[src/rtl/conv2_viterbi_dec.sv]
// conv2_viterbi_dec: hard-decision Viterbi decoder for the 4-state rate-1/2
// conv2 code. One ACS unit per trellis state, register-exchange survivors,
// so every decision leaves exactly TB_DEPTH symbols after its own symbol.

// One add-compare-select cell: two candidate branches into one state.
module conv2_viterbi_acs #(
   parameter int PM_W     = 6,
   parameter int TB_DEPTH = 16
) (
   input  logic [PM_W-1:0]     pm_a,
   input  logic [PM_W-1:0]     pm_b,
   input  logic [1:0]          bm_a,
   input  logic [1:0]          bm_b,
   input  logic [TB_DEPTH-1:0] surv_a,
   input  logic [TB_DEPTH-1:0] surv_b,
   input  logic                x_a,
   input  logic                x_b,
   output logic [PM_W-1:0]     pm_new,
   output logic [TB_DEPTH-1:0] surv_new
);
   localparam logic [PM_W:0] PM_MAX = {1'b0, {PM_W{1'b1}}};

   logic [PM_W:0]   sum_a, sum_b;
   logic [PM_W-1:0] cand_a, cand_b;

   // saturating add, then keep the smaller; branch a (lower predecessor) wins ties
   always_comb begin
      sum_a  = {1'b0, pm_a} + {{(PM_W-1){1'b0}}, bm_a};
      sum_b  = {1'b0, pm_b} + {{(PM_W-1){1'b0}}, bm_b};
      cand_a = (sum_a > PM_MAX) ? PM_MAX[PM_W-1:0] : sum_a[PM_W-1:0];
      cand_b = (sum_b > PM_MAX) ? PM_MAX[PM_W-1:0] : sum_b[PM_W-1:0];
      if (cand_a <= cand_b) begin
         pm_new   = cand_a;
         surv_new = {surv_a[TB_DEPTH-2:0], x_a};
      end else begin
         pm_new   = cand_b;
         surv_new = {surv_b[TB_DEPTH-2:0], x_b};
      end
   end
endmodule

module conv2_viterbi_dec #(
   parameter int TB_DEPTH = 16,
   parameter int PM_W     = 6
) (
   input  logic       clk,
   input  logic       rst,
   input  logic       sym_valid,
   input  logic [1:0] sym_in,
   input  logic       flush,
   output logic       bit_valid,
   output logic       bit_out,
   output logic       busy
);
   localparam int              CW       = $clog2(TB_DEPTH + 1);
   localparam logic [CW-1:0]   CNT_FULL = CW'(TB_DEPTH);
   localparam logic [CW-1:0]   CNT_ONE  = CW'(1);
   localparam logic [PM_W-1:0] HALF     = {1'b1, {(PM_W-1){1'b0}}};
   localparam logic [PM_W-1:0] PM_INIT  = {1'b0, {(PM_W-1){1'b1}}};

   typedef enum logic {ST_RUN, ST_FLUSH} state_t;
   state_t state, state_nxt;

   logic [3:0][PM_W-1:0]     pm, pm_acs, pm_nxt;
   logic [3:0][TB_DEPTH-1:0] surv, surv_acs;
   logic [CW-1:0]            pending, fl_rem;
   logic [TB_DEPTH-1:0]      fl_sr, fl_sh;
   logic [1:0]               best;
   logic [PM_W-1:0]          best_pm;
   logic                     accept, fl_start, fl_done, norm;

   assign accept   = sym_valid && (state == ST_RUN);
   assign fl_start = flush && !sym_valid && (state == ST_RUN);
   assign fl_done  = (state == ST_FLUSH) && (fl_rem == '0);

   // Per-state ACS. Predecessors of s0/s1 are s0,s2; of s2/s3 are s1,s3.
   // An even predecessor emits {x,x}, an odd one emits {x,~x}.
   for (genvar s = 0; s < 4; s++) begin : g_acs
      localparam int         PA = (s < 2) ? 0 : 1;
      localparam int         PB = PA + 2;
      localparam logic       XA = (s == 1 || s == 2);
      localparam logic       XB = !XA;
      localparam logic [1:0] EA = (PA == 1) ? {XA, !XA} : {XA, XA};
      localparam logic [1:0] EB = (PB == 3) ? {XB, !XB} : {XB, XB};

      logic [1:0] d_a, d_b, bm_a, bm_b;
      assign d_a  = sym_in ^ EA;
      assign d_b  = sym_in ^ EB;
      assign bm_a = {d_a[1] & d_a[0], d_a[1] ^ d_a[0]};
      assign bm_b = {d_b[1] & d_b[0], d_b[1] ^ d_b[0]};

      conv2_viterbi_acs #(.PM_W(PM_W), .TB_DEPTH(TB_DEPTH)) u_acs (
         .pm_a     (pm[PA]),
         .pm_b     (pm[PB]),
         .bm_a     (bm_a),
         .bm_b     (bm_b),
         .surv_a   (surv[PA]),
         .surv_b   (surv[PB]),
         .x_a      (XA),
         .x_b      (XB),
         .pm_new   (pm_acs[s]),
         .surv_new (surv_acs[s])
      );
   end

   // pull all metrics down by half once every one of them has reached it
   always_comb begin
      norm = 1'b1;
      for (int i = 0; i < 4; i++)
         if (pm_acs[i] < HALF) norm = 1'b0;
      for (int i = 0; i < 4; i++)
         pm_nxt[i] = norm ? (pm_acs[i] - HALF) : pm_acs[i];
   end

   // best state on the current metrics, lowest index on ties
   always_comb begin
      best    = 2'd0;
      best_pm = pm[0];
      for (int i = 1; i < 4; i++)
         if (pm[i] < best_pm) begin
            best    = 2'(i);
            best_pm = pm[i];
         end
   end

   // best survivor aligned so its oldest pending bit sits at the MSB
   always_comb begin
      fl_sh = surv[best] << (CNT_FULL - pending);
   end

   // flush state register
   always_ff @(posedge clk) begin
      if (rst) state <= ST_RUN;
      else     state <= state_nxt;
   end

   // flush next-state: enter on an accepted flush, leave once drained
   always_comb begin
      state_nxt = state;
      case (state)
         ST_RUN:   if (fl_start) state_nxt = ST_FLUSH;
         ST_FLUSH: if (fl_rem == '0) state_nxt = ST_RUN;
         default:  state_nxt = ST_RUN;
      endcase
   end

   // flush outputs
   always_comb begin
      busy = (state == ST_FLUSH);
   end

   // metrics, survivors and pending count; block end restores start values
   always_ff @(posedge clk) begin
      if (rst || fl_done) begin
         pm      <= {PM_INIT, PM_INIT, PM_INIT, {PM_W{1'b0}}};
         surv    <= '0;
         pending <= '0;
      end else if (accept) begin
         pm   <= pm_nxt;
         surv <= surv_acs;
         if (pending != CNT_FULL) pending <= pending + CNT_ONE;
      end
   end

   // decided-bit output: streaming decisions, then the flush drain
   always_ff @(posedge clk) begin
      if (rst) begin
         bit_valid <= 1'b0;
         bit_out   <= 1'b0;
         fl_sr     <= '0;
         fl_rem    <= '0;
      end else if (accept) begin
         bit_valid <= (pending == CNT_FULL);
         bit_out   <= (pending == CNT_FULL) & surv[best][TB_DEPTH-1];
      end else if (fl_start) begin
         bit_valid <= (pending != '0);
         bit_out   <= fl_sh[TB_DEPTH-1];
         fl_sr     <= fl_sh << 1;
         fl_rem    <= (pending != '0) ? (pending - CNT_ONE) : '0;
      end else if (busy && fl_rem != '0) begin
         bit_valid <= 1'b1;
         bit_out   <= fl_sr[TB_DEPTH-1];
         fl_sr     <= fl_sr << 1;
         fl_rem    <= fl_rem - CNT_ONE;
      end else begin
         bit_valid <= 1'b0;
         bit_out   <= 1'b0;
      end
   end
endmodule

[config.mk]
export PLATFORM = ihp-sg13g2
export DESIGN_NAME = conv2_viterbi_dec
export DESIGN_NICKNAME = d
export VERILOG_FILES = /design/src/rtl/conv2_viterbi_dec.sv
export SDC_FILE = /design/constraint.sdc
export NUM_CORES = 1
export LEC_CHECK = 0
export ABC_AREA = 0
export BUFFER_PORTS_ARGS = -buffer_cell sg13g2_buf_2
export CAP_MARGIN = 0
export CORE_MARGIN = 24
export CORE_UTILIZATION = 45
export DETAILED_ROUTE_END_ITERATION = 10
export GPL_TIMING_DRIVEN = 0
export PLACE_DENSITY = 0.59
export SYNTH_ARGS = -nofsm -noshare
export SYNTH_HDL_FRONTEND = slang
export SYNTH_SLANG_ARGS = --single-unit
[constraint.sdc]
create_clock -name clk -period 6.45 [get_ports clk]
set_input_delay 0.9675 -clock clk [delete_from_list [all_inputs] [get_ports clk]]
set_output_delay 0.9675 -clock clk [all_outputs]
set_load 0.03 [all_outputs]
[ihp-sg13g2_excerpts/config.mk]
# Excerpt of ihp-sg13g2/config.mk
# The design's config.mk overrides what is set with ?=.
export DONT_USE_CELLS += \
sg13g2_lgcp_1 \
sg13g2_sighold \
sg13g2_slgcp_1 \
sg13g2_dfrbp_2
export IO_PLACER_V ?= Metal2
export IO_PLACER_H ?= Metal3
export MIN_ROUTING_LAYER    ?= Metal2
export MAX_ROUTING_LAYER    ?= Metal5
[ihp-sg13g2_excerpts/tech.lef]
# Excerpt of ihp-sg13g2/lef/sg13g2_tech.lef
LAYER Metal2
  TYPE ROUTING ;
  DIRECTION VERTICAL ;
  PITCH 0.48 ;
  WIDTH 0.20 ;
END Metal2
LAYER Metal3
  TYPE ROUTING ;
  DIRECTION HORIZONTAL ;
  PITCH 0.42 ;
  WIDTH 0.20 ;
END Metal3
LAYER Metal4
  TYPE ROUTING ;
  DIRECTION VERTICAL ;
  PITCH 0.48 ;
  WIDTH 0.20 ;
END Metal4
LAYER Metal5
  TYPE ROUTING ;
  DIRECTION HORIZONTAL ;
  PITCH 0.42 ;
  WIDTH 0.20 ;
END Metal5
# Excerpt of ihp-sg13g2/lef/sg13g2_stdcell.lef
SITE CoreSite
  CLASS CORE ;
  SIZE 0.48 BY 3.78 ;
END CoreSite
[ihp-sg13g2_excerpts/setRC.tcl]
# Excerpt of ihp-sg13g2/setRC.tcl
# Resistance in kohm and capacitance in pF, per um of wire. Final timing uses extracted values instead.
set_layer_rc -layer Metal2 -resistance 2.53519E-03 -capacitance 1.69121E-04
set_layer_rc -layer Metal3 -resistance 1.54329E-03 -capacitance 1.82832E-04
set_layer_rc -layer Metal4 -resistance 6.31424E-04 -capacitance 1.66454E-04
set_layer_rc -layer Metal5 -resistance 6.84051E-04 -capacitance 8.57431E-05
set_wire_rc -signal -resistance 2.07259E-03 -capacitance 1.73072E-04
set_wire_rc -clock -resistance 2.48603E-03 -capacitance 1.44812E-04
[ihp-sg13g2_excerpts/cells.lib]
/* Excerpt of the cell library that the flow read, with its values unchanged. It holds, for a
   selection of cell families, the type with the most instances after synthesis of the first run. It
   also covers part of the worst setup path after layout of the first run. Delay tables are given
   for some arcs of that path. Of an arc's conditions, only those that set its delay on the path are
   kept. Further tables are examples, with their first few index points only. Everything else is
   left out. */
/* ihp-sg13g2/lib/sg13g2_stdcell_typ_1p20V_25C.lib */
library (sg13g2_stdcell_typ_1p20V_25C) {
  delay_model : table_lookup;
  capacitive_load_unit (1,pf);
  leakage_power_unit : "1pW";
  time_unit : "1ns";
  voltage_unit : "1V";
  nom_temperature : 25;
  nom_voltage : 1.2;
  operating_conditions (sg13g2_stdcell_typ_1p20V_25C) {
    process : 1;
    temperature : 25;
    voltage : 1.2;
  }
  lu_table_template (TIMING_DELAY_7x7ds1) {
    variable_1 : input_net_transition;
    variable_2 : total_output_net_capacitance;
  }
  power_lut_template (passive_POWER_7x1ds1) {
    variable_1 : input_transition_time;
  }
  cell (sg13g2_a21o_1) {
    area : 12.7008;
    pin (X) {
      direction : "output";
      function : "((A1*A2)+B1)";
      max_capacitance : 0.3;
      timing () {
        related_pin : "A2";
        timing_sense : positive_unate;
        timing_type : combinational;
        when : "!B1";
        cell_rise (TIMING_DELAY_7x7ds1) {
          index_1 ("0.0186, 0.0966, 0.174, 0.3294, 0.6408, 1.263, 2.5074");
          index_2 ("0.001, 0.0234, 0.039, 0.0648, 0.108, 0.18, 0.3");
          values ( \
            "0.0846909, 0.155278, 0.199183, 0.271057, 0.390935, 0.59023, 0.922085", \
            "0.117911, 0.188922, 0.232824, 0.304773, 0.424575, 0.62442, 0.95584", \
            "0.142171, 0.214277, 0.258252, 0.330322, 0.450171, 0.649512, 0.981379", \
            "0.17877, 0.252846, 0.296815, 0.3688, 0.488619, 0.687889, 1.01985", \
            "0.232075, 0.311295, 0.355585, 0.427341, 0.546953, 0.74658, 1.07855", \
            "0.304253, 0.394796, 0.439326, 0.510855, 0.629981, 0.829792, 1.16153", \
            "0.400099, 0.509819, 0.556676, 0.629451, 0.749362, 0.949057, 1.28164" \
          );
        }
      }
    }
    pin (A1) {
      direction : "input";
      capacitance : 0.00271758;
    }
    pin (A2) {
      direction : "input";
      capacitance : 0.00280734;
    }
    pin (B1) {
      direction : "input";
      capacitance : 0.00263163;
    }
  }
  cell (sg13g2_buf_4) {
    area : 14.5152;
    pin (X) {
      direction : "output";
      function : "A";
      max_capacitance : 1.2;
      timing () {
        related_pin : "A";
        timing_sense : positive_unate;
        timing_type : combinational;
        cell_rise (TIMING_DELAY_7x7ds1) {
          index_1 ("0.0186, 0.0966, 0.174, 0.3294, 0.6408, 1.263, 2.5074");
          index_2 ("0.001, 0.0936, 0.156, 0.2592, 0.432, 0.72, 1.2");
          values ( \
            "0.0708627, 0.146472, 0.190494, 0.262318, 0.382614, 0.582578, 0.915767", \
            "0.112562, 0.189354, 0.233147, 0.305124, 0.425221, 0.625319, 0.958699", \
            "0.142069, 0.221334, 0.264958, 0.336668, 0.456993, 0.657009, 0.989728", \
            "0.186016, 0.270647, 0.313167, 0.384914, 0.504516, 0.704125, 1.03711", \
            "0.250398, 0.343617, 0.387176, 0.458528, 0.576566, 0.774763, 1.10751", \
            "0.343592, 0.452729, 0.497676, 0.567669, 0.685707, 0.882699, 1.21466", \
            "0.476174, 0.609273, 0.659483, 0.731131, 0.84833, 1.04444, 1.3752" \
          );
        }
      }
    }
    pin (A) {
      direction : "input";
      capacitance : 0.00370215;
    }
  }
  cell (sg13g2_dfrbpq_1) {
    area : 48.9888;
    cell_leakage_power : 510.516;
    pin (Q) {
      direction : "output";
      function : "IQ";
      max_capacitance : 0.3;
    }
    pin (CLK) {
      direction : "input";
      capacitance : 0.00276968;
      internal_power () {
        rise_power (passive_POWER_7x1ds1) {
          index_1 ("0.0186, 0.0966, 0.174");
          values ( \
            "0.0110468, 0.0106605, 0.0106869" \
          );
        }
      }
    }
    pin (D) {
      direction : "input";
      capacitance : 0.00141962;
    }
    pin (RESET_B) {
      direction : "input";
      capacitance : 0.00508666;
    }
    ff (IQ,IQN) {
      clear : "RESET_B'";
      clocked_on : "CLK";
      next_state : "D";
    }
  }
  cell (sg13g2_mux2_1) {
    area : 18.144;
    cell_leakage_power : 246.339;
    pin (X) {
      direction : "output";
      function : "(!S*A0)+(S*A1)";
      max_capacitance : 0.3;
    }
    pin (A0) {
      direction : "input";
      capacitance : 0.00278055;
    }
    pin (A1) {
      direction : "input";
      capacitance : 0.00288461;
    }
    pin (S) {
      direction : "input";
      capacitance : 0.00505031;
    }
  }
  cell (sg13g2_nor2_1) {
    area : 7.2576;
    cell_leakage_power : 82.9235;
    pin (Y) {
      direction : "output";
      function : "!(A+B)";
      max_capacitance : 0.3;
    }
    pin (A) {
      direction : "input";
      capacitance : 0.00304068;
    }
    pin (B) {
      direction : "input";
      capacitance : 0.00291906;
    }
  }
  cell (sg13g2_o21ai_1) {
    area : 9.072;
    pin (Y) {
      direction : "output";
      function : "!((A1+A2)*B1)";
      max_capacitance : 0.3;
      timing () {
        related_pin : "A2";
        timing_sense : negative_unate;
        timing_type : combinational;
        cell_rise (TIMING_DELAY_7x7ds1) {
          index_1 ("0.0186, 0.0966, 0.174, 0.3294, 0.6408, 1.263, 2.5074");
          index_2 ("0.001, 0.0234, 0.039, 0.0648, 0.108, 0.18, 0.3");
          values ( \
            "0.0584838, 0.216364, 0.323736, 0.501108, 0.797254, 1.29094, 2.11355", \
            "0.0878974, 0.251992, 0.359716, 0.537206, 0.834034, 1.32767, 2.1505", \
            "0.108542, 0.286795, 0.394957, 0.572486, 0.869307, 1.3633, 2.186", \
            "0.138326, 0.351492, 0.466028, 0.646014, 0.942668, 1.43697, 2.25916", \
            "0.182284, 0.454787, 0.590403, 0.787454, 1.09313, 1.58775, 2.4096", \
            "0.246029, 0.602823, 0.773941, 1.01491, 1.36082, 1.8818, 2.7062", \
            "0.341258, 0.812032, 1.03885, 1.34698, 1.78162, 2.39048, 3.28783" \
          );
        }
      }
    }
    pin (A1) {
      direction : "input";
      capacitance : 0.00337155;
    }
    pin (A2) {
      direction : "input";
      capacitance : 0.0033406;
    }
    pin (B1) {
      direction : "input";
      capacitance : 0.00320963;
    }
  }
}
# The excerpt's cells in the synthesized netlist of the first run
[synth_cells_by_type]
columns = ["cell", "count", "total_area_um2"]
rows = [
  ["nor2_1", 223, 1618.4],
  ["mux2_1", 138, 2503.9],
  ["dfrbpq_1", 116, 5682.7],
  ["o21ai_1", 86, 780.2],
  ["a21o_1", 17, 215.9],
  ["buf_4", 4, 58.1],
  ["other types (32)", 649, 6088.1],
  ["all cells", 1233, 16947.3],
]

# Slew, load and delay along the final worst setup path of the first run
# With extracted wires. A load is pins plus wire; the timer also models wire resistance, so a delay can differ from the table's value at that load.
[layout_path_start]
kind = "reg2reg"
launch_clock_arrival_ns = 0.3678
[layout_path_arcs]
columns = ["cell", "arc", "edge_in_out", "wire_delay_in_ns", "input_slew_ns", "fanout", "load_cap_pF", "arc_delay_ns"]
rows = [
  ["dfrbpq_1", "CLK -> Q", "rise -> rise", 0.0000, 0.0235, 1, 0.0099, 0.1847],
  ["buf_8", "A -> X", "rise -> rise", 0.0001, 0.0498, 3, 0.0145, 0.0763],
  ["buf_1", "A -> X", "rise -> rise", 0.0000, 0.0221, 8, 0.0408, 0.1648],
  ["nor2b_1", "B_N -> Y", "rise -> rise", 0.0010, 0.1711, 4, 0.0201, 0.2382],
  ["a21o_1", "B1 -> X", "rise -> rise", 0.0002, 0.1796, 1, 0.0033, 0.1164],
  ["buf_2", "A -> X", "rise -> rise", 0.0000, 0.0331, 6, 0.0451, 0.1305],
  ["inv_1", "A -> Y", "rise -> fall", 0.0005, 0.1004, 2, 0.0066, 0.0598],
  ["a221oi_1", "A2 -> Y", "fall -> rise", 0.0000, 0.0402, 1, 0.0098, 0.2058],
  ["nor3_2", "A -> Y", "rise -> fall", 0.0001, 0.1850, 2, 0.0110, 0.0962],
  ["a21oi_2", "A1 -> Y", "fall -> rise", 0.0001, 0.0619, 6, 0.0373, 0.1671],
  ["a21o_1", "A2 -> X", "rise -> rise", 0.0006, 0.1774, 2, 0.0110, 0.1750],
  ["a221oi_1", "B2 -> Y", "rise -> fall", 0.0002, 0.0596, 2, 0.0114, 0.1115],
  ["or4_1", "A -> X", "fall -> fall", 0.0001, 0.1252, 1, 0.0132, 0.2668],
  ["buf_8", "A -> X", "fall -> fall", 0.0002, 0.0744, 3, 0.0170, 0.0953],
  ["buf_1", "A -> X", "fall -> fall", 0.0002, 0.0237, 8, 0.0434, 0.1543],
  ["o21ai_1", "A2 -> Y", "fall -> rise", 0.0003, 0.1391, 1, 0.0046, 0.1272],
  ["buf_4", "A -> X", "rise -> rise", 0.0000, 0.0973, 8, 0.0580, 0.1594],
  ["buf_8", "A -> X", "rise -> rise", 0.0013, 0.0738, 3, 0.0230, 0.0913],
  ["buf_1", "A -> X", "rise -> rise", 0.0001, 0.0270, 8, 0.0599, 0.2202],
  ["mux2_1", "S -> X", "rise -> fall", 0.0002, 0.2481, 1, 0.0058, 0.2220],
  ["a221oi_1", "B1 -> Y", "fall -> rise", 0.0001, 0.0425, 3, 0.0296, 0.3592],
  ["mux2_1", "A1 -> X", "rise -> rise", 0.0008, 0.4198, 2, 0.0106, 0.2096],
  ["a221oi_1", "B2 -> Y", "rise -> fall", 0.0001, 0.0713, 1, 0.0038, 0.0829],
  ["o21ai_1", "A2 -> Y", "fall -> rise", 0.0000, 0.1053, 1, 0.0081, 0.1426],
]
[layout_capture]
arrival_ns = 4.2314
required_ns = 6.6727
setup_slack_ns = 2.4413

==> summary by stage, run 1 <==
STA
The number of max-fanout violations in the final report came to 1. The number of endpoints failing setup at the final stage is 0. Based on the critical path, the design can be clocked at up to 0.2495 GHz. In the final timing run, aggregate negative setup slack is 0 ns. The clock skew after layout is 0.007610 ns. Final hold analysis gives a worst-case slack of 0.3129 ns. The smallest setup slack after layout is 2.441 ns.

The transition time at the pin with the least slew margin is 0.4198 ns. After layout, the minimum clock period comes to 4.009 ns. The final count of hold timing violations is 0. Setup repair after global routing left no endpoint under its margin. The final critical path takes up 62.15% of the cycle.

The final max-slew violation count is 0. The headroom to the max-slew limit is 83.26%.

Min path
The worst min-delay path class is flip-flop to flip-flop.

Place
The congestion estimate from routability-driven global placement came to 0.4670. Detailed placement finished with a half-perimeter wire length of 33780 um. Including well taps, the total number of placed cells is 1438. The post-placement worst setup slack is 2.266 ns. Buffers placed on the I/O ports in this run total 8.

The area of placed instances is 0.01845 mm^2.

Synthesis
The netlist uses 38 different library cells. Counting flops and latches in the post-synthesis netlist gives 116. The summed instance area of the synthesized netlist is 0.01695 mm^2. In the post-synthesis netlist, the biggest area contributors are sg13g2_dfrbpq_1, sg13g2_mux2_1, sg13g2_nor2_1. In this run the mean area of a mapped cell was 13.75 um^2. The cell count after synthesis is 1233. The share of synthesized area in the top cell type comes to 33.53%. Of all cell types, the one taking the most synthesized area is sg13g2_dfrbpq_1.

The sequential share of the synthesized area is 33.53%. The total number of yosys warnings is 1.

Route
For this block, the routed nets add up to 41740 um of wire. The count of nets left with antenna violations after detail routing is 0. In the routed layout, each cell is associated on average with a via count of 6.221.

The via count is 9326. The average wire per standard cell is 27.84 um. The starting DRC count in detailed routing is 622. The detailed-router iteration count before antenna repair is 5. The post-detailed-route DRC marker count is 0.

Global routing
The maximum number of pins on one net before global-route repair is 17. The global-route wire length before repair is 64860 um. The total global routing overflow is 0. The overall routing resource usage is 9.671%. The number of global-route vias before repair is 9350. The initial antenna violation count was 0.

Die
The floorplan step defined a die boundary enclosing 0.05860 mm^2. The count of standard-cell rows is 50. The number of well-tap cells placed is 0. The starting density of the core is 46.24%.

The total area inside the core boundary comes to 0.03665 mm^2. Pin placement for this block handled 9 I/O pins. The die outline height is 242.1 um. The horizontal die dimension is 242.1 um.

Cells and area
Once layout is complete, the cells apart from fillers number 1499. The area growth from synthesis to layout is 18.12%. Cells fill 54.62% of the core in the end. The fill cell total of the finished layout is 2138.

In the final layout, the share of cells above drive strength 1 is 5.737%. Leaving out fill and tap cells, the most frequent cells in the layout are sg13g2_nor2_1, sg13g2_buf_1, sg13g2_mux2_1, sg13g2_dfrbpq_1, sg13g2_tiehi. 0 antenna diodes ended up in the layout. The summed area of non-filler cells in the final layout is 0.02002 mm^2. For this run, the post-layout net count is 1495. The leading cell type in the layout, fill and taps excluded is sg13g2_nor2_1.

Clock network
The tree is rooted in a sg13g2_buf_8. The longest clock path from root to sink contains 3 buffers. The clock edge transition at the registers on the reported setup and hold paths is 0.02 ns. The level count of the clock H-tree is 5. Post-CTS repair changed the size of 0 cells. Hold repair after CTS inserted 0 buffers. The number of clock sinks is 116. The TritonCTS clock tree is built. The buffers inserted during post-CTS setup optimization is 0. Clock tree synthesis inserted a total of 49 buffers. The insertion delay of the later-clocked pin in the worst-skew pair is 0.37 ns.

Critical path
The category of the worst setup path launch point is a flip-flop. At the worst endpoint, the arrival time is 4.23 ns. By instance count, the cell type seen most on the critical path is sg13g2_a221oi_1. The data required time at the worst endpoint is 6.67 ns. The worst setup path is of the flip-flop to flip-flop kind. The type of element capturing the critical path is a flip-flop. Along the worst path, the maximum fanout reaches 8.

The cell with the largest stage delay on the worst path is sg13g2_a221oi_1. The critical path goes through buf_8, buf_1, nor2b_1, a21o_1, buf_2, inv_1, a221oi_1, nor3_2, a21oi_2, a21o_1, a221oi_1, or4_1, buf_8, buf_1, o21ai_1, buf_4, buf_8, buf_1, mux2_1, a221oi_1, mux2_1, a221oi_1, o21ai_1. On the worst path, the slowest cell contributes a delay of 0.36 ns.

Power and ir drop
The clock group share of total power is 38.7%. The share of power burned in combinational logic is 21.7%. The fraction of power spent switching nets is 24.92%. The worst-case IR drop observed on VDD is 1932 uV. The net switching component of the power is 0.6769 mW. Registers are responsible for 39.7% of the overall power. The sum of internal, switching and leakage power is 2.717 mW. The internal portion of total power is 2.039 mW.

For this design the static power due to leakage is 1135 nW. In this run the power density over the cells is 135.7 mW/mm^2.

Status
The checks that failed: max-fanout violations. The flow ran to the end, but the final reports show violations.

Run
Max-cap violations in this run came to 0.
-- final timing paths --
path / start / endpoint / slack, ns / depth (start not counted)
setup / recovery: pm[11] / bit_out / 2.44 / 23
hold / removal: surv[63] / surv[63] / 0.31 / 2
setup reg to reg: pm[11] / bit_out / 2.44 / 23
hold reg to reg: surv[63] / surv[63] / 0.31 / 2
-- final cells by class --
cell class / instances / area (um^2) / share of cell area, %
Inverter: 35 / 190.5 / 0.9516
Clock inverter: 12 / 65.32 / 0.3263
Sequential cell: 116 / 5683 / 28.38
Clock buffer: 49 / 1504 / 7.513
Multi-Input combinational cell: 972 / 10150 / 50.70
Tie cell: 116 / 841.9 / 4.205
Buffer: 109 / 918.1 / 4.586
Timing Repair Buffer: 90 / 667.7 / 3.335
-- logic make-up after synthesis --
family                 count (synthesis)  synth area share [%]
AO/OA/AOI/OAI                        246                 14.62
XOR/XNOR                              11                0.9421
buffers and inverters                144                 6.541
flip-flops                           116                 33.53
multiplexers                         143                 15.90
other                                  1               0.04282
AND/OR/NAND/NOR                      572                 28.42
-- synthesized netlist by cell type, drive strengths merged --
library cell	n
nor2b	20
o21ai	86
a22oi	27
nor4	9
a21oi	93
and2	24
nand3b	8
nor3	84
nand3	45
a21o	18
inv	35
nor2	224
or3	3
dfrbpq	116
nand4	7
tiehi	1
a221oi	22
mux4	5
or2	15
nand2	88
nand2b	29
or4	3
and4	2
xnor2	10
buf	109
mux2	138
xor2	1
and3	11
-- sequential cells by signal, indices dropped and copies added, names as in the netlist --
| signal | count |
|---|---|
| bit_valid | 1 |
| pm | 24 |
| surv | 64 |
| fl_rem | 5 |
| fl_sr | 15 |
| busy | 1 |
| bit_out | 1 |
| pending | 5 |
-- critical path, delay by kind of cell, from the launching register on --
family,cells,cell delay [ns]
AOI/OAI and AO/OA,9,1.49
buffers and inverters,9,1.15
DFF,1,0.18
muxes,2,0.43
and+or+nand+nor,3,0.61
-- power groups by stage --
stage / logic (mW) / registers (mW) / clock network, mW
2_1_floorplan: 0.428 / 1.07 / 0
3_3_place_gp: 0.543 / 1.08 / 0
3_5_place_dp: 0.581 / 1.08 / 0
4_1_cts: 0.584 / 1.08 / 1.06
5_1_grt: 0.651 / 1.08 / 1.10
6_report: 0.588 / 1.08 / 1.05
-- metal layers --
| layer | vias up | track usage, % | wire length (um) | part of all wire [%] |
|---|---|---|---|---|
| Metal5 | - | 0 | 74 | 0.18 |
| Metal4 | 9 | 0.05945 | 1607 | 3.9 |
| Metal3 | 227 | 16.57 | 19850 | 48 |
| Metal2 | 4302 | 22.64 | 20200 | 48 |
| Metal1 | 4788 | - | - | - |
(Power assumes the default switching activity.)
==> inputs of run 2 (changes only) <==
--- a/config.mk
+++ b/config.mk
@@ -5,7 +5,7 @@
 export SDC_FILE = /design/constraint.sdc
 export NUM_CORES = 1
 export LEC_CHECK = 0
-export ABC_AREA = 0
+export ABC_AREA = 1
 export BUFFER_PORTS_ARGS = -buffer_cell sg13g2_buf_2
 export CAP_MARGIN = 0
 export CORE_MARGIN = 24
==> constraint.sdc (replaced) <==
create_clock -name clk -period 3.75 [get_ports clk]
set_input_delay 0.5625 -clock clk [delete_from_list [all_inputs] [get_ports clk]]
set_output_delay 0.5625 -clock clk [all_outputs]
set_load 0.03 [all_outputs]
==> run 2 against run 1 <==
The run still ends with max-fanout violations unresolved. Synthesized cell count rose by 4.9%. Clock-buffer cell count unchanged. Hold slack got worse by 0.018 ns. Via count down 2.0%. Register-to-register slack lost 2.2 ns. Wire length down 3.9%. Flip-flop and latch count did not move. Maximum frequency increased by 16%. Cell area fell by 7.8%. Area after synthesis fell by 8.8%. Sequential power increased by 81%. Critical endpoint is now fl_sr[12].
==> summary by stage, run 2 <==
Critical path
The cell family contributing the most delay on the critical path is simple AND/OR/NAND/NOR gates. STA classifies the critical path endpoint as a flip-flop. The category of the worst setup path launch point is a flip-flop.

The worst setup path is of the flip-flop to flip-flop kind. The most common cell type on the critical path is sg13g2_nand2_2. The worst endpoint data arrival time is 3.72 ns. On the critical path, the stage with the largest delay is an instance of sg13g2_dfrbpq_1.

Together, buffers and inverters on the worst path number 10. The maximum net fanout on the critical path is 8. STA puts the critical path data required time at 4.01 ns.

The longest individual stage delay on the worst path is 0.21 ns.

STA
The number of endpoints failing setup at the final stage is 0. The number of max-fanout violations in the final report came to 1. After layout, the worst path uses 92.40% of the clock period. The clock skew after layout is 0.03139 ns. Hold timing on the final database bottoms out at a slack of 0.2945 ns. The transition time at the pin with the least slew margin is 0.3615 ns. The final count of hold timing violations is 0. The highest clock rate is 0.2886 GHz. The final max-slew violation count is 0.

The worst path in the final design needs a cycle of 3.465 ns, including I/O delays and setup. Setup repair after global routing left no endpoint under its margin. The post-route setup TNS is 0 ns. In this run the tightest slew margin relative to its limit is 85.58%.

Global routing
For this run the aggregate overflow at the end of global routing stands at 0. Entering global routing, the biggest net connects 17 pins. The initial antenna violation count is 0. The first global-routing pass estimated 61560 um of wire. The number of global-route vias before repair is 9228. The overall routing resource usage is 9.895%.

Place
The detailed placer's ending HPWL is 32950 um. The number of port buffers is 7. The final RePlAce weighted congestion is 0.4742.

Synthesis
The number of register bits inferred by synthesis is 116. Summing every instance area after synthesis gives 0.01546 mm^2. Summing the areas of all compound-gate instances in the mapped netlist gives 24.33% of the synthesized area. For this run, the number of Yosys warnings is 1.

Yosys attributes the largest share of cell area to sg13g2_dfrbpq_1, sg13g2_a21oi_1, sg13g2_nand2_1. In the synthesized netlist, mux cells make up 0% of the area. sg13g2_dfrbpq_1 takes more of the synthesized area than any other cell. Counting distinct cell types in the post-synthesis netlist gives 31. By area, the combinational part of the netlist is dominated by simple AND/OR/NAND/NOR gates. For this run, the leading register cell type out of synthesis is sg13g2_dfrbpq_1. Synthesis produced 1294 cells. The fraction of synthesized cell area taken by the top area cell type is 36.75%. The per-instance average area after synthesis is 11.95 um^2. The post-synthesis share of cell area spent on xor and xnor gates is 1.127%. The simple-gate share of the synthesized area is 27.93%. By count the netlist is led by sg13g2_nand2_1, sg13g2_a21oi_1, sg13g2_o21ai_1. The sequential share of the synthesized area is 36.75%. The cell with the most instances after synthesis is sg13g2_nand2_1.

Clock network
The cell at the root of the clock tree is sg13g2_buf_8. The number of clock buffers added by TritonCTS is 49. After clock tree synthesis, the clock-pin slew on the worst setup and hold paths is 0.03 ns.

The clock tree synthesis step divided the H-tree into 5 levels. The clock net in this run drives a total of 116 sinks. The TritonCTS clock tree is built. For the worst-skew pair, the clock arrives at the later sink with an insertion delay of 0.38 ns.

The maximum root-to-sink buffer count is 3.

Die
The number of well-tap cells placed is 0. The starting density of the core is 46.00%. Measured along the x axis, the die boundary spans 233.4 um.

The count of pins on the block boundary is 9. The floorplan has 48 rows. The die covers 0.05446 mm^2. In this run the vertical extent of the chip is 233.4 um. In this run the standard cell core region covers 0.03362 mm^2.

Cells and area
The register containing the most flip-flops in the final layout is surv. From synthesis to final layout, the design area changed by 19.34%. In the layout the commonest cells are sg13g2_nand2_1, sg13g2_a21oi_1, sg13g2_inv_1, sg13g2_o21ai_1, sg13g2_buf_1. The register with the most flip-flops in the layout has 64 of them.

The largest registers in the layout are surv (64), pm (24), fl_sr (15). In the final layout, the multi-input gates occupy 0.008256 mm^2. The leading cell type in the layout, fill and taps excluded is sg13g2_nand2_1. Cells with a size suffix above 1 make up 8.021% of the layout. The number of nets in the layout is 1542. The number of antenna diodes in the final layout is 0.

In the final layout, flip-flops and latches occupy 0.005686 mm^2. The fill cell total of the finished layout is 2089.

Route
The detailed-router iteration count before antenna repair is 4. The post-detailed-route DRC marker count is 0. For this block, the routed nets add up to 40130 um of wire. The final route contains 9142 vias. After detailed routing, the Metal4 layer carries 1686 um of wire. The detail route stage leaves a number of antenna-violating nets equal to 0. After detailed routing, the Metal3 layer carries 19010 um of wire.

After the first detailed-routing iteration, the DRC count stood at 538. Dividing the detail-routed via count by the number of cells gives 5.913. Dividing the detail-routed wire length by the instance count gives 25.95 um. The detailed router put a total of 19410 um of wire on Metal2.

Power and ir drop
Summed over all nets, the switching power comes to 1.295 mW. The highest ir drop seen on vdd is 7927 uV. Power spread over the standard cell area amounts to 257.1 mW/mm^2. Combinational cells account for 20.8% of the total power.

The fraction of power spent switching nets is 27.30%. Sequential cells account for 41.2% of the total power. The clock group share of total power is 38.0%. The cell leakage power is 1008 nW. The internal portion of total power is 3.447 mW.

Run
The tool flagged a number of max-cap violations equal to 0.

Min path
The worst hold path belongs to the class flip-flop to flip-flop.

Status
The checks that failed: max-fanout violations. The flow ran to the end, but the final reports show violations.
## run 2: cell types whose count changed after synthesis, moves of 21 or more
cell | before | now
sg13g2_a21oi_1 | 91 | 226
sg13g2_nor2_1 | 223 | 108
sg13g2_nand2_1 | 88 | 258
sg13g2_inv_1 | 35 | 137
sg13g2_o21ai_1 | 86 | 147
sg13g2_mux2_1 | 138 | 0
sg13g2_nand2_2 | 0 | 25
sg13g2_nand3_1 | 45 | 95
sg13g2_buf_1 | 91 | 57
sg13g2_a221oi_1 | 22 | 1
sg13g2_nor3_1 | 83 | 8
## run 2: logic make-up (layout without fill, tap and decap cells)
group	after synthesis	count (layout)
AOI/OAI and AO/OA	406	406
xor gates and xnor gates	12	12
buffers and inverters	219	356
DFF	116	116
other	1	116
and+or+nand+nor	540	540
## run 2: layout make-up
cell class / count / share of cell area [%]
inverters: 143 / 4.385
tie cells: 116 / 4.562
multi-input cells: 958 / 44.74
clock inverters: 12 / 0.3540
plain buffers: 76 / 3.845
flip-flops and latches: 116 / 30.82
repair buffers: 76 / 3.147
clock buffers: 49 / 8.151
## run 2: stage by stage
stage	std cells	setup slack, ns	area (um^2)	util [%]	power, mW
detailed placement	1481	0.01839	16830	50.07	2.934
CTS	1542	0.01112	18400	54.74	4.735
floorplan	1409	1.220	16300	-	2.608
finish	1546	0.2852	18450	54.89	4.743
global placement	1416	0.6239	16360	48.67	2.861
global route	1546	0.03689	18450	54.89	4.964
## run 2: layer usage
metal   share of wire (%)  vias to the layer above  track usage [%]
Metal1                  -                     4751                -
Metal2                 48                     4152            22.95
Metal5              0.057                        -                0
Metal3                 47                      237            16.96
Metal4                4.2                        2           0.2722
## run 2: power groups by stage
stage          Sequential [mW]  Combinational (mW)  Clock [mW]
6_report                  1.96               0.988        1.80
5_1_grt                   1.97                1.11        1.89
4_1_cts                   1.95               0.973        1.81
3_5_place_dp              1.97               0.968           0
3_3_place_gp              1.96               0.896           0
2_1_floorplan             1.93               0.682           0
## run 2: path summary, 6_finish.rpt
kind            start        end  slack [ns]  cells after the start
max            pm[10]  fl_sr[12]        0.29                     37
min          fl_sr[9]   fl_sr[9]        0.29                      2
max reg2reg    pm[10]  fl_sr[12]        0.29                     37
min reg2reg  fl_sr[9]   fl_sr[9]        0.29                      2
## run 2: what timing repair did
| action | 4_1_cts | 5_1_grt |
|---|---|---|
| endpoints found under the setup margin | 0 | 16 |
| hold buffers | 0 | 0 |
| setup buffers | 0 | 4 |
| gates resized for setup | 0 | 10 |
## run 2: worst min-delay path: cells and delay by family (launching register included)
kind / cells / cell delay [ns]
flops: 1 / 0.17
simple gates: 2 / 0.08
==> inputs of run 3 (changes only) <==
--- a/config.mk
+++ b/config.mk
@@ -8,11 +8,13 @@
 export ABC_AREA = 1
 export BUFFER_PORTS_ARGS = -buffer_cell sg13g2_buf_2
 export CAP_MARGIN = 0
+export CELL_PAD_IN_SITES_DETAIL_PLACEMENT = 0
+export CELL_PAD_IN_SITES_GLOBAL_PLACEMENT = 1
 export CORE_MARGIN = 24
 export CORE_UTILIZATION = 45
 export DETAILED_ROUTE_END_ITERATION = 10
 export GPL_TIMING_DRIVEN = 0
-export PLACE_DENSITY = 0.59
+export PLACE_DENSITY = 0.75
 export SYNTH_ARGS = -nofsm -noshare
 export SYNTH_HDL_FRONTEND = slang
 export SYNTH_SLANG_ARGS = --single-unit
==> run 3 against run 2 <==
The flow still finishes with violations (max-fanout violations). Global-route usage grew 0.19 points. Power increased by 0.52%. Non-clock buffer count rose by 5. Wire length up 2.7%. Register-to-register slack is essentially flat. Critical endpoint is now fl_sr[4].
==> summary by stage, run 3 (same netlist as run 2, synthesis figures left out) <==
STA
The time the worst path needs with I/O delays and setup is 3.471 ns. After routing, the total negative slack on setup checks comes to 0 ns. Final hold analysis gives a worst-case slack of 0.2952 ns. Of the available clock period, the critical path in the final layout requires 92.56%. In this run the tightest slew margin relative to its limit is 84.58%.

The final max-slew violation count is 0. The final count of hold timing violations was 0. Between clock sinks in the finished design, the worst skew comes to 0.004699 ns. Timing would allow up to 0.2881 GHz. At the pin with the least slew margin, the transition time is 0.3866 ns. The number of endpoints failing setup at the final stage is 0. The number of max-fanout violations in the final report was 1.

Cells and area
In the final layout, the registers with the most flip-flops are surv (64), pm (24), fl_sr (15). The growth of design area from synthesis to finish is 19.77%. The share of cells above drive strength 1 is 8.317%.

In the layout the commonest cells are sg13g2_nand2_1, sg13g2_a21oi_1, sg13g2_o21ai_1, sg13g2_inv_1, sg13g2_buf_1. The number of antenna cells inserted is 0. After filler insertion, the fill cell instance count of the layout stands at 2054.

Measured on the finished design, the core utilization comes to 55.09%. The library cell used most frequently in the layout, excluding fill and tap cells, is sg13g2_nand2_1. The register area is 0.005688 mm^2.

The register containing the most flip-flops in the final layout is surv. In the final layout, the multi-input gates occupy 0.008259 mm^2. Once layout is complete, the cells apart from fillers number 1551.

In the final design database the tool counted 1547 nets. The flip-flop count of the largest register after layout is 64.

Global routing
The overall routing resource usage is 10.09%. The global-route wire length before repair is 62110 um. The total global routing overflow is 0. The number of global-route vias before repair is 9019.

The initial antenna violation count was 0. The maximum number of pins on one net before global-route repair is 17.

Critical path
For the worst setup path, the data required time is 3.99 ns. The worst setup path is captured at a flip-flop. The category of the worst setup path launch point is a flip-flop. In this run the register-to-register setup slack is 0.28 ns. The worst setup path is of the flip-flop to flip-flop kind. On the worst path, the slowest cell contributes a delay of 0.19 ns. The maximum net fanout on the critical path is 8. The most common cell type on the critical path is sg13g2_nand2_2.

The source of the worst register-to-register timing path is pm[7]. The largest individual stage delay along the critical path comes from the cell sg13g2_dfrbpq_1. STA puts the critical path data arrival time at 3.71 ns. The critical register-to-register path endpoint is fl_sr[4]. The worst register-to-register path has a depth of 41.

Route
The starting DRC count in detailed routing is 477. After detailed routing, the Metal4 layer carries 1609 um of wire. The total length of routed wires is 41200 um. Detailed routing placed a total of 19760 um of wire on Metal3. In the final routing, the length of wire on Metal2 measures 19820 um. After detailed routing, the number of vias per cell comes to 5.863. For this block, the via count after detailed routing is 9093. The detailed-router iteration count before antenna repair is 5. The count of nets left with antenna violations after detail routing is 0. The uppermost signal routing layer after detailed routing is Metal5.

For this run, design rule violations remaining after detail routing come to 0. Dividing the detail-routed wire length by the instance count gives 26.57 um.

Die
After floorplanning, the core was sized to cover 0.03362 mm^2. Measured along the y axis, the die boundary spans 233.4 um. The initialized floorplan defines 48 standard-cell rows. The number of well-tap cells placed is 0.

The die covers 0.05446 mm^2. The starting density of the core is 46.00%. The horizontal die dimension is 233.4 um. Pin placement for this block handled 9 I/O pins.

Min path
The path with the worst hold slack has its endpoint at fl_sr[10]. The path class of the tightest hold or removal check is flip-flop to flip-flop. Along the worst hold path, the cell count comes to 2. The startpoint identified for the worst hold timing path is fl_sr[10].

Power and ir drop
The cell leakage power is 1012 nW. The completed layout was analyzed and its total power is 4.768 mW. Dividing total power by cell area gives a power density of 257.5 mW/mm^2.

The highest ir drop seen on vdd is 7240 uV.

Clock network
The later pin in the worst-skew pair is clocked with a latency of 0.37 ns. The cell at the root of the clock tree is sg13g2_buf_8. The clock passes through at most 3 buffers. The number of clock sinks is 116. After clock tree synthesis, the clock-pin slew on the worst setup and hold paths is 0.03 ns. The clock tree synthesis step divided the H-tree into 5 levels. Clock tree synthesis inserted a total of 49 buffers. TritonCTS built the clock tree.

Status
The final reports fail on max-fanout violations. The run finished, with violations left.

Place
The detailed placer's ending HPWL is 33580 um. At the end of routability-driven placement, the weighted congestion stood at 0.4753. In this run, placement finished with an instance count of 1481. Port buffering added 7 buffers.

Run
The number of max-capacitance violations reported is 0.
==> run 3: changes by cell type in the layout (fill, tap and decap cells not counted), sizes merged <==
cell / delta
buf: +5
==> run 3: worst max-delay path by stage <==
stage | start | end | slack (ns)
floorplan | pm[8] | fl_sr[12] | 1.22
global placement | pm[9] | fl_sr[12] | 0.55
detailed placement | pm[9] | fl_sr[12] | -0.37
CTS | pm[9] | fl_sr[12] | 0.06
global route | pm[1] | fl_sr[4] | -0.01
finish | pm[7] | fl_sr[4] | 0.28
==> run 3: per-layer routing <==
metal,vias to the layer above,global-route usage (%)
Metal4,4,0.08806
Metal1,4757,-
Metal5,-,0
Metal3,217,17.48
Metal2,4115,23.36
==> run 3: per-stage QoR <==
step | setup slack (ns) | area [um^2]
after floorplan | 1.220 | 16300
after global placement | 0.5483 | 16360
after detailed placement | -0.3686 | 16830
after CTS | 0.05844 | 18430
after global routing | -0.01170 | 18520
final | 0.2792 | 18520
==> run 3: what timing repair did <==
action / CTS / global route
endpoints found under the setup margin: 16 / 15
pin swaps: 2 / 3
setup buffers: 2 / 7
hold endpoints to repair: 0 / 0
hold buffers: 0 / 0
gates cloned: 0 / 0
gates resized for setup: 5 / 11
==> run 3: final cells by class <==
cell class,count,area share (%)
multi-input combinational,958,44.60
sequential,116,30.71
clock buffer,49,8.122
tie,116,4.546
inverter,143,4.409
buffer,76,3.831
timing repair buffer,81,3.429
clock inverter,12,0.3527
==> run 3: worst max-delay path: cells and delay by family (launching register included) <==
family / cells / cell delay [ns]
buffers and inverters: 14 / 1.30
AO/OA/AOI/OAI: 4 / 0.42
flip-flops: 1 / 0.19
AND/OR/NAND/NOR: 23 / 1.36
==> run 3: report_power, final <==
group          switching (mW)  internal [mW]  total [mW]
registers              0.0962           1.86        1.95
clock network           0.547           1.27        1.82
logic                   0.674          0.321       0.995
total                    1.32           3.45        4.77
